[config.mk]
export PLATFORM = ihp-sg13g2
export DESIGN_NAME = elevator_car_controller_flat
export DESIGN_NICKNAME = d
export VERILOG_FILES = /design/src/rtl/elevator_pkg.sv /design/src/rtl/elevator_car_controller_if.sv /design/src/rtl/elevator_cycle_timer.sv /design/src/rtl/elevator_car_controller.sv /design/src/flat_wrapper.sv
export SDC_FILE = /design/constraint.sdc
export NUM_CORES = 1
export LEC_CHECK = 0
export BUFFER_PORTS_ARGS = -buffer_cell sg13g2_buf_2
export CAP_MARGIN = 10
export CORE_MARGIN = 20
export CORE_UTILIZATION = 50
export CTS_CLUSTER_SIZE = 8
export DETAILED_ROUTE_END_ITERATION = 10
export HOLD_SLACK_MARGIN = 0.03
export PLACE_DENSITY = 0.81
export SETUP_SLACK_MARGIN = 0.05
export SLEW_MARGIN = 20
export SYNTH_ARGS = -nofsm -noshare
export SYNTH_HDL_FRONTEND = slang
export SYNTH_HIERARCHICAL = 1
export SYNTH_SLANG_ARGS = --single-unit
[constraint.sdc]
create_clock -name clk -period 2.2 [get_ports clk]
set_input_delay 0.11 -clock clk [delete_from_list [all_inputs] [get_ports clk]]
set_output_delay 0.11 -clock clk [all_outputs]
set_load 0.01 [all_outputs]
[src/rtl/elevator_pkg.sv]
// Shared types and default sizing for the elevator car controller slice.
package elevator_pkg;

  localparam int DEF_NUM_FLOORS = 7;
  localparam int DEF_FLOOR_W    = 3;

  typedef enum logic [1:0] {
    CAR_IDLE   = 2'd0,
    CAR_DECIDE = 2'd1,
    CAR_MOVING = 2'd2,
    CAR_DOOR   = 2'd3
  } car_state_t;

  typedef logic [DEF_FLOOR_W-1:0] floor_t;

endpackage

[src/rtl/elevator_car_controller_if.sv]
// Signal bundle between the car controller, the call-button logic and the direction resolver.
interface elevator_car_controller_if
  import elevator_pkg::*;
#(
  parameter int NUM_FLOORS = DEF_NUM_FLOORS,
  parameter int FLOOR_W    = DEF_FLOOR_W
) ();

  logic                  req_valid;
  logic [FLOOR_W-1:0]    req_floor;
  logic                  next_up_ndown;
  logic                  queue_empty;
  logic [NUM_FLOORS-1:0] queue_status;
  logic [FLOOR_W-1:0]    current_floor;
  logic                  current_up_ndown;
  logic                  door_open;
  logic                  moving;

  modport master (
    input  req_valid, req_floor, next_up_ndown, queue_empty,
    output queue_status, current_floor, current_up_ndown, door_open, moving
  );

  modport slave (
    output req_valid, req_floor, next_up_ndown, queue_empty,
    input  queue_status, current_floor, current_up_ndown, door_open, moving
  );

endinterface

[src/rtl/elevator_cycle_timer.sv]
// Loadable down-counter; done is high once the count has reached zero.
module elevator_cycle_timer #(
  parameter int W = 5
) (
  input  logic         clk,
  input  logic         rst_n,
  input  logic         i_load,
  input  logic [W-1:0] i_load_val,
  output logic         o_done
);

  logic [W-1:0] r_count;

  // Count register: load takes priority, otherwise decrement and hold at zero.
  always_ff @(posedge clk or negedge rst_n) begin
    if (!rst_n) begin
      r_count <= '0;
    end else if (i_load) begin
      r_count <= i_load_val;
    end else if (r_count != '0) begin
      r_count <= r_count - W'(1);
    end else begin
      r_count <= r_count;
    end
  end

  assign o_done = (r_count == '0);

endmodule

[src/rtl/elevator_car_controller.sv]
// Car-side controller: latches floor calls and sequences stop decisions,
// timed floor-to-floor travel and timed door dwell.
module elevator_car_controller
  import elevator_pkg::*;
#(
  parameter int NUM_FLOORS    = DEF_NUM_FLOORS,
  parameter int FLOOR_W       = DEF_FLOOR_W,
  parameter int TRAVEL_CYCLES = 16,
  parameter int DOOR_CYCLES   = 32
) (
  input logic                       clk,
  input logic                       rst_n,
  elevator_car_controller_if.master bus
);

  localparam int MAX_CYCLES = (TRAVEL_CYCLES > DOOR_CYCLES) ? TRAVEL_CYCLES : DOOR_CYCLES;
  localparam int TMR_W      = $clog2(MAX_CYCLES);
  localparam int FLOOR_W1   = FLOOR_W + 1;
  localparam logic [TMR_W-1:0]   TRAVEL_LOAD = TMR_W'(TRAVEL_CYCLES - 1);
  localparam logic [TMR_W-1:0]   DOOR_LOAD   = TMR_W'(DOOR_CYCLES - 1);
  localparam logic [FLOOR_W-1:0] TOP_FLOOR   = FLOOR_W'(NUM_FLOORS - 1);
  localparam logic [FLOOR_W:0]   FLOOR_LIMIT = FLOOR_W1'(NUM_FLOORS);

  car_state_t            r_state;
  car_state_t            w_state_nxt;
  logic [NUM_FLOORS-1:0] r_queue;
  logic [NUM_FLOORS-1:0] w_set_mask;
  logic [NUM_FLOORS-1:0] w_clr_mask;
  logic [FLOOR_W-1:0]    r_floor;
  logic [FLOOR_W-1:0]    w_floor_nxt;
  logic                  r_up;
  logic                  w_up_nxt;
  logic                  w_tmr_load;
  logic [TMR_W-1:0]      w_tmr_val;
  logic                  w_tmr_done;
  logic                  w_req_in_range;
  logic                  w_req_here;

  assign w_req_in_range = bus.req_valid && ({1'b0, bus.req_floor} < FLOOR_LIMIT);
  // A call for the floor we are standing at is a stop, not a queue entry; once moving the car has left it.
  assign w_req_here     = w_req_in_range && (bus.req_floor == r_floor) && (r_state != CAR_MOVING);

  elevator_cycle_timer #(
    .W(TMR_W)
  ) u_timer (
    .clk        (clk),
    .rst_n      (rst_n),
    .i_load     (w_tmr_load),
    .i_load_val (w_tmr_val),
    .o_done     (w_tmr_done)
  );

  // Queue set mask from an accepted call button request.
  always_comb begin
    w_set_mask = '0;
    if (w_req_in_range && !w_req_here) begin
      w_set_mask[bus.req_floor] = 1'b1;
    end else begin
      w_set_mask = '0;
    end
  end

  // Next-state, timer load, queue clear and floor/direction updates.
  always_comb begin
    w_state_nxt = r_state;
    w_floor_nxt = r_floor;
    w_up_nxt    = r_up;
    w_clr_mask  = '0;
    w_tmr_load  = 1'b0;
    w_tmr_val   = '0;
    case (r_state)
      CAR_IDLE: begin
        if (w_req_here) begin
          w_tmr_load  = 1'b1;
          w_tmr_val   = DOOR_LOAD;
          w_state_nxt = CAR_DOOR;
        end else if (!bus.queue_empty) begin
          w_state_nxt = CAR_DECIDE;
        end else begin
          w_state_nxt = CAR_IDLE;
        end
      end
      CAR_DECIDE: begin
        if (r_queue[r_floor] || w_req_here) begin
          w_clr_mask[r_floor] = 1'b1;
          w_tmr_load          = 1'b1;
          w_tmr_val           = DOOR_LOAD;
          w_state_nxt         = CAR_DOOR;
        end else if (bus.queue_empty) begin
          w_state_nxt = CAR_IDLE;
        end else begin
          w_up_nxt    = bus.next_up_ndown;
          w_tmr_load  = 1'b1;
          w_tmr_val   = TRAVEL_LOAD;
          w_state_nxt = CAR_MOVING;
        end
      end
      CAR_MOVING: begin
        if (w_tmr_done) begin
          w_state_nxt = CAR_DECIDE;
          // Clamp at the shaft ends: hold the floor, still re-decide.
          if (r_up && (r_floor != TOP_FLOOR)) begin
            w_floor_nxt = r_floor + FLOOR_W'(1);
          end else if (!r_up && (r_floor != '0)) begin
            w_floor_nxt = r_floor - FLOOR_W'(1);
          end else begin
            w_floor_nxt = r_floor;
          end
        end else begin
          w_state_nxt = CAR_MOVING;
        end
      end
      CAR_DOOR: begin
        if (w_req_here) begin
          w_tmr_load  = 1'b1;
          w_tmr_val   = DOOR_LOAD;
          w_state_nxt = CAR_DOOR;
        end else if (w_tmr_done) begin
          w_state_nxt = CAR_DECIDE;
        end else begin
          w_state_nxt = CAR_DOOR;
        end
      end
      default: begin
        w_state_nxt = CAR_IDLE;
      end
    endcase
  end

  // State, queue, floor and direction registers; clear beats set on the same bit.
  always_ff @(posedge clk or negedge rst_n) begin
    if (!rst_n) begin
      r_state <= CAR_IDLE;
      r_queue <= '0;
      r_floor <= '0;
      r_up    <= 1'b1;
    end else begin
      r_state <= w_state_nxt;
      r_queue <= (r_queue | w_set_mask) & ~w_clr_mask;
      r_floor <= w_floor_nxt;
      r_up    <= w_up_nxt;
    end
  end

  assign bus.queue_status     = r_queue;
  assign bus.current_floor    = r_floor;
  assign bus.current_up_ndown = r_up;
  assign bus.door_open        = (r_state == CAR_DOOR);
  assign bus.moving           = (r_state == CAR_MOVING);

endmodule
[src/flat_wrapper.sv]
// flat-port wrapper written by rule: the top's interface ports become plain ports
module elevator_car_controller_flat import elevator_pkg::*;
#(
  parameter int NUM_FLOORS    = DEF_NUM_FLOORS,
  parameter int FLOOR_W       = DEF_FLOOR_W,
  parameter int TRAVEL_CYCLES = 16,
  parameter int DOOR_CYCLES   = 32
)
  (clk, rst_n, bus_req_valid, bus_req_floor, bus_next_up_ndown, bus_queue_empty, bus_queue_status, bus_current_floor, bus_current_up_ndown, bus_door_open, bus_moving);
  elevator_car_controller_if #(.NUM_FLOORS(NUM_FLOORS), .FLOOR_W(FLOOR_W)) bus_i ();
  input logic clk;
  input logic rst_n;
  input wire logic [$bits(bus_i.req_valid)-1:0] bus_req_valid;
  input wire logic [$bits(bus_i.req_floor)-1:0] bus_req_floor;
  input wire logic [$bits(bus_i.next_up_ndown)-1:0] bus_next_up_ndown;
  input wire logic [$bits(bus_i.queue_empty)-1:0] bus_queue_empty;
  output wire logic [$bits(bus_i.queue_status)-1:0] bus_queue_status;
  output wire logic [$bits(bus_i.current_floor)-1:0] bus_current_floor;
  output wire logic [$bits(bus_i.current_up_ndown)-1:0] bus_current_up_ndown;
  output wire logic [$bits(bus_i.door_open)-1:0] bus_door_open;
  output wire logic [$bits(bus_i.moving)-1:0] bus_moving;
  assign bus_i.req_valid = bus_req_valid;
  assign bus_i.req_floor = bus_req_floor;
  assign bus_i.next_up_ndown = bus_next_up_ndown;
  assign bus_i.queue_empty = bus_queue_empty;
  assign bus_queue_status = bus_i.queue_status;
  assign bus_current_floor = bus_i.current_floor;
  assign bus_current_up_ndown = bus_i.current_up_ndown;
  assign bus_door_open = bus_i.door_open;
  assign bus_moving = bus_i.moving;
  elevator_car_controller #(.NUM_FLOORS(NUM_FLOORS), .FLOOR_W(FLOOR_W), .TRAVEL_CYCLES(TRAVEL_CYCLES), .DOOR_CYCLES(DOOR_CYCLES)) u_core (.clk(clk), .rst_n(rst_n), .bus(bus_i));
endmodule
==> flow_summary.ini, run 1 <==
[status]
status = completed

[drt]
viasPerCell = 6.59
drtIter0Drc = 75
drt_wl_total_mm = 4.15
drt-pass1-iter-count = 4
remaining_drc_errors = 0
vias = 1100
postRouteAntennaNets = 0
wl_per_cell_microns = 24.9

[synthesis]
synth_top_cell_by_area = dfrbpq_1
synth_area_sq_um = 2110
yosysTopAreaCellShare_pct = 41.7
ys_top_cells_by_count = 18 x dfrbpq_1, 14 x inv_1, 9 x a22oi_1, 9 x o21ai_1
synth-seq-cells = 18
yosysWarnings = 5
seq_area_frac_synth_pct = 41.7
synth-main-ff-cell = dfrbpq_1
synth_cell_type_count = 29
synth_nets = 146
netlist_top_cells_area = dfrbpq_1 42%, mux2_1 5.2%, a22oi_1 4.6%, o21ai_1 3.9%, inv_1 3.6%
synth_cells = 138
yosysMostFrequentCell = dfrbpq_1
syn_area_per_cell_sq_um = 15.3

[clocking]
clock_latency_ps = 200
h-tree-depth = 2
cts_hold_buf = 0
cts_resized = 0
cts_buffer_depth = 2
postCtsSetupRepairBufs = 0
cts.sinks = 18
clk_pin_slew_ps = 70
cts_tree = built
cts_root_buffer = buf_2
cts_buffers = 5

[worst_hold_path]
holdCritPathClass = in2async

[global_routing]
overflow = 0
grt_pass1_wl_mm = 6.43
grtUsageTotal_pct = 5.44
antenna_found_initial = 0
grt_pass1_vias = 1033
grt_max_degree = 9

[layout]
diodes = 0
multi_input_area_sq_um = 1080
layout.nets = 175
drive_gt1_share_pct = 16.8
syn_to_final_growth_pct = 10.0
fillers = 214
seq_area_sq_um = 882

[power_and_ir_drop]
power.density_nw_per_um2 = 641
peakVddDrop_mv = 6.25
p_leak_nw = 110
switching_share_pct = 35.1
power.switching_uw = 523
clkPwrFrac_pct = 8.2
p_int_uw = 967
seq_power_share_pct = 46.7
p_comb_share_pct = 45.1
power.total_mw = 1.49

[critical_path]
path_depth = 7
criticalPathCategory = reg2reg
crit_arrival_ps = 1690
r2r_start = u_core/bus.current_floor[2]
crit_chain = buf_1 > mux2_1 > mux4_1 > o21ai_1 > nand2_1 > buf_1 > mux2_1
required_ps = 2280
crit_slowest_cell = mux4_1
crit_path_end_kind = flop
startpoint = u_core/bus.current_floor[2]
reg2regPathDepth = 7
critPathTopFamily = multiplexers
crit_path_start_kind = flop
critPathBufInv = 2
crit_path_max_incr_delay_ps = 260
cp_max_fo = 8

[timing]
tns_ps = 0
hold_violations = 0
setup_viol = 0
fmax_ghz = 0.620
drv_fanout = 0
maxSlewViolCount = 0
tightest_slew_ps = 309
fin_crit_sh_pct = 73.3
max_slew_margin_pct = 87.7
grt_setup_unrepaired = no
layout_min_cycle_time_ps = 1610
skew_ps = 12.6

[placed_design]
gp_congestion = 0.489
io_buffers = 20
dpl.hpwl_mm = 3.28

[die]
dieArea_sq_um = 11000
die_w_microns = 105
tap_cells = 0
start_util_pct = 53.9
coreArea_sq_um = 3920
num_io_pins = 21
num_rows = 16
die_h_microns = 105

[run]
max-cap-violations = 0
[final cells by class]
class	count	share of cell area (%)
timing repair buffer	27	9.98
clock inverter	2	0.468
sequential	18	37.9
inverter	14	3.28
clock buffer	5	1.95
multi-input combinational	101	46.4
[placed cells by master (no fill, tap or decap), drive strengths merged, types with 6 or more instances in the layout]
cell type	n
and2	6
nand4	6
nor2b	8
mux2	6
dfrbpq	18
buf	32
o21ai	9
nand2	7
nor2	6
nand3	7
inv	16
nor3	9
a22oi	9
[metrics by stage]
step | setup slack [ps] | cell area (sq um) | util, % | hold WS, ps | instances
after floorplan | 798 | 2110 | - | 207 | 138
after global placement | 725 | 2270 | 57.9 | 285 | 160
after detailed placement | 634 | 2270 | 57.9 | 291 | 160
after CTS | 609 | 2330 | 59.4 | 101 | 167
after global routing | 493 | 2330 | 59.4 | 91.3 | 167
final | 586 | 2330 | 59.4 | 104 | 167
[flip-flops by register name, indices dropped and copies added, names as in the netlist]
name and flops:
u_core/bus.current_floor 3, u_core/bus.current_up_ndown 1, u_core/bus.queue_status 7, u_core/r_state 2
u_core/u_timer/r_count 5
[worst paths after layout]
check | end | slack [ps]
setup / recovery | u_core/u_timer/r_count[1] | 590
hold / removal | u_core/bus.queue_status[4] | 100
setup reg to reg | u_core/u_timer/r_count[1] | 590
hold reg to reg | u_core/bus.queue_status[3] | 310
max in group asynchronous | u_core/bus.current_floor[2] | 1790
min in group clk | u_core/bus.current_up_ndown | 130
[cell families (layout without fill, tap and decap cells)]
group	Yosys count	count (layout)	synth area share, %
AND/OR/NAND/NOR	64	64	28.6
AO/OA/AOI/OAI	27	27	13.5
buffers and inverters	19	48	7.21
flip-flops	18	18	41.7
multiplexers	7	7	6.95
XOR/XNOR	3	3	2.06
[power groups by stage]
stage	combinational [mW]	clock, mW	sequential, mW
3_5_place_dp	0.659	0	0.704
2_1_floorplan	0.525	0	0.694
3_3_place_gp	0.641	0	0.694
4_1_cts	0.668	0.125	0.696
5_1_grt	0.744	0.138	0.709
6_report	0.672	0.123	0.696
[routing by layer]
layer	track usage (%)	vias up	wire [microns]	part of all wire (%)
Metal1	-	561	-	-
Metal2	14.3	505	2200	53
Metal3	8.24	34	1800	43
Metal4	0	0	147	3.5
Metal5	0	-	0	0
No activity file was read; power rests on OpenSTA's default activity.
==> run 2, diff against run 1 <==
==> constraint.sdc (replaced) <==
create_clock -name clk -period 1.5 [get_ports clk]
set_input_delay 0.075 -clock clk [delete_from_list [all_inputs] [get_ports clk]]
set_output_delay 0.075 -clock clk [all_outputs]
set_load 0.01 [all_outputs]
==> flow_summary.ini, run 2 (synthesized netlist as in run 1, its figures left out) <==
[critical_path]
crit_path_max_incr_delay_ps = 260
crit_path_end_kind = flop
crit_path_start_kind = flop
critPathBufInv = 1
crit_top_cell = mux2_1
critPathTopFamily = multiplexers
reg2regPathDepth = 6
required_ps = 1580
criticalPathCategory = reg2reg
crit_slowest_cell = mux4_1
cp_max_fo = 8
crit_arrival_ps = 1480
path_depth = 6
crit_chain = mux2_1 > mux4_1 > o21ai_1 > nand2_2 > buf_2 > mux2_1

[drt]
drt_wl_total_mm = 4.16
viasPerCell = 6.96
vias = 1169
wl_metal3_mm = 1.80
drt-metal2-wl_mm = 2.17
wl_per_cell_microns = 24.8
route.metal4.wl_microns = 184
postRouteAntennaNets = 0
drtIter0Drc = 75
remaining_drc_errors = 0
drt-pass1-iter-count = 4

[die]
num_io_pins = 21
die_w_microns = 105
die_h_microns = 105
num_rows = 16
coreArea_sq_um = 3920
dieArea_sq_um = 11000
start_util_pct = 53.9
tap_cells = 0

[global_routing]
grt_pass1_vias = 1074
grtUsageTotal_pct = 5.34
grt_max_degree = 9
antenna_found_initial = 0
grt_pass1_wl_mm = 6.42
overflow = 0

[power_and_ir_drop]
switching_share_pct = 35.2
p_leak_nw = 111
clkPwrFrac_pct = 8.2
seq_power_share_pct = 47.3
peakVddDrop_mv = 5.47
p_int_mw = 1.43
power.density_nw_per_um2 = 943
p_comb_share_pct = 44.5
power.switching_uw = 777

[clocking]
clock_latency_ps = 190
cts.sinks = 18
clk_pin_slew_ps = 70
cts_buffer_depth = 2
cts_root_buffer = buf_2
cts_tree = built
h-tree-depth = 2
cts_buffers = 5

[timing]
setup_viol = 0
grt_setup_unrepaired = no
drv_fanout = 0
hold_violations = 0
fin_crit_sh_pct = 93.5
tns_ps = 0
worst_hold_slack_ps = 80.0
tightest_slew_ps = 295
max_slew_margin_pct = 88.2
skew_ps = 10.4
layout_min_cycle_time_ps = 1400
maxSlewViolCount = 0
fmax_ghz = 0.713

[layout]
final_util_pct = 59.7
syn_to_final_growth_pct = 10.7
drive_gt1_share_pct = 18.5
final_common_cell = buf_2
layout.nets = 176
final_cell_mix = 26 x buf_2, 17 x dfrbpq_1, 16 x inv_1, 9 x o21ai_1, 9 x a22oi_1
diodes = 0
largest_register_ff_count = 7

[status]
status = completed

[placed_design]
gp_congestion = 0.488
io_buffers = 20
dpl.hpwl_mm = 3.18

[run]
max-cap-violations = 0

[worst_hold_path]
holdCritPathClass = in2async
## run 2: final cells by class
class	count	area [sq um]
timing repair buffer	28	241
sequential	18	884
multi-input combinational	101	1080
clock inverter	2	10.9
fill	211	1580
inverter	14	76.2
clock buffer	5	45.4
## run 2: final timing paths
kind / from / end / slack (ps)
worst max-delay path: u_core/bus.current_floor[2] / u_core/u_timer/r_count[3] / 100
min in group clk: bus_req_valid / u_core/bus.queue_status[2] / 110
max in group asynchronous: rst_n / u_core/u_timer/r_count[0] / 1120
worst max register to register: u_core/bus.current_floor[2] / u_core/u_timer/r_count[3] / 100
worst min register to register: u_core/bus.queue_status[2] / u_core/bus.queue_status[2] / 310
worst min-delay path: rst_n / u_core/bus.queue_status[4] / 80
## run 2: worst register-to-register path: stages (launching register included)
cell and delay [ps]:
dfrbpq_2 230, mux2_1 170, mux4_1 260, o21ai_1 220, nand2_2 130, buf_2 140
mux2_1 140
## run 2: per-layer routing
| layer | up-vias | share of wire [%] | track usage, % |
|---|---|---|---|
| Metal5 | - | 0.17 | 0 |
| Metal4 | 2 | 4.4 | 0 |
| Metal3 | 55 | 43 | 8.30 |
| Metal2 | 548 | 52 | 13.8 |
| Metal1 | 564 | - | - |
## run 2: timing repair
action                     4_1_cts  5_1_grt
resized for setup                1        2
setup endpoints to repair        2        4
setup buffers                    0        1
pin swaps                        0        1
hold buffers                     0        0
## run 2: per-stage QoR
step	cells	total power, mW	cell area [sq um]	setup slack [ps]
5_1_grt	168	2.36	2340	42.8
2_1_floorplan	138	1.79	2110	97.9
3_5_place_dp	160	2.00	2270	58.4
6_report	168	2.21	2340	97.1
4_1_cts	167	2.19	2330	78.6
3_3_place_gp	160	1.96	2270	138
## run 2: power by group through the flow
stage	sequential (mW)	combinational (mW)	clock [mW]
2_1_floorplan	1.02	0.769	0
3_3_place_gp	1.04	0.923	0
3_5_place_dp	1.05	0.950	0
4_1_cts	1.04	0.966	0.182
5_1_grt	1.06	1.09	0.205
6_report	1.04	0.983	0.181
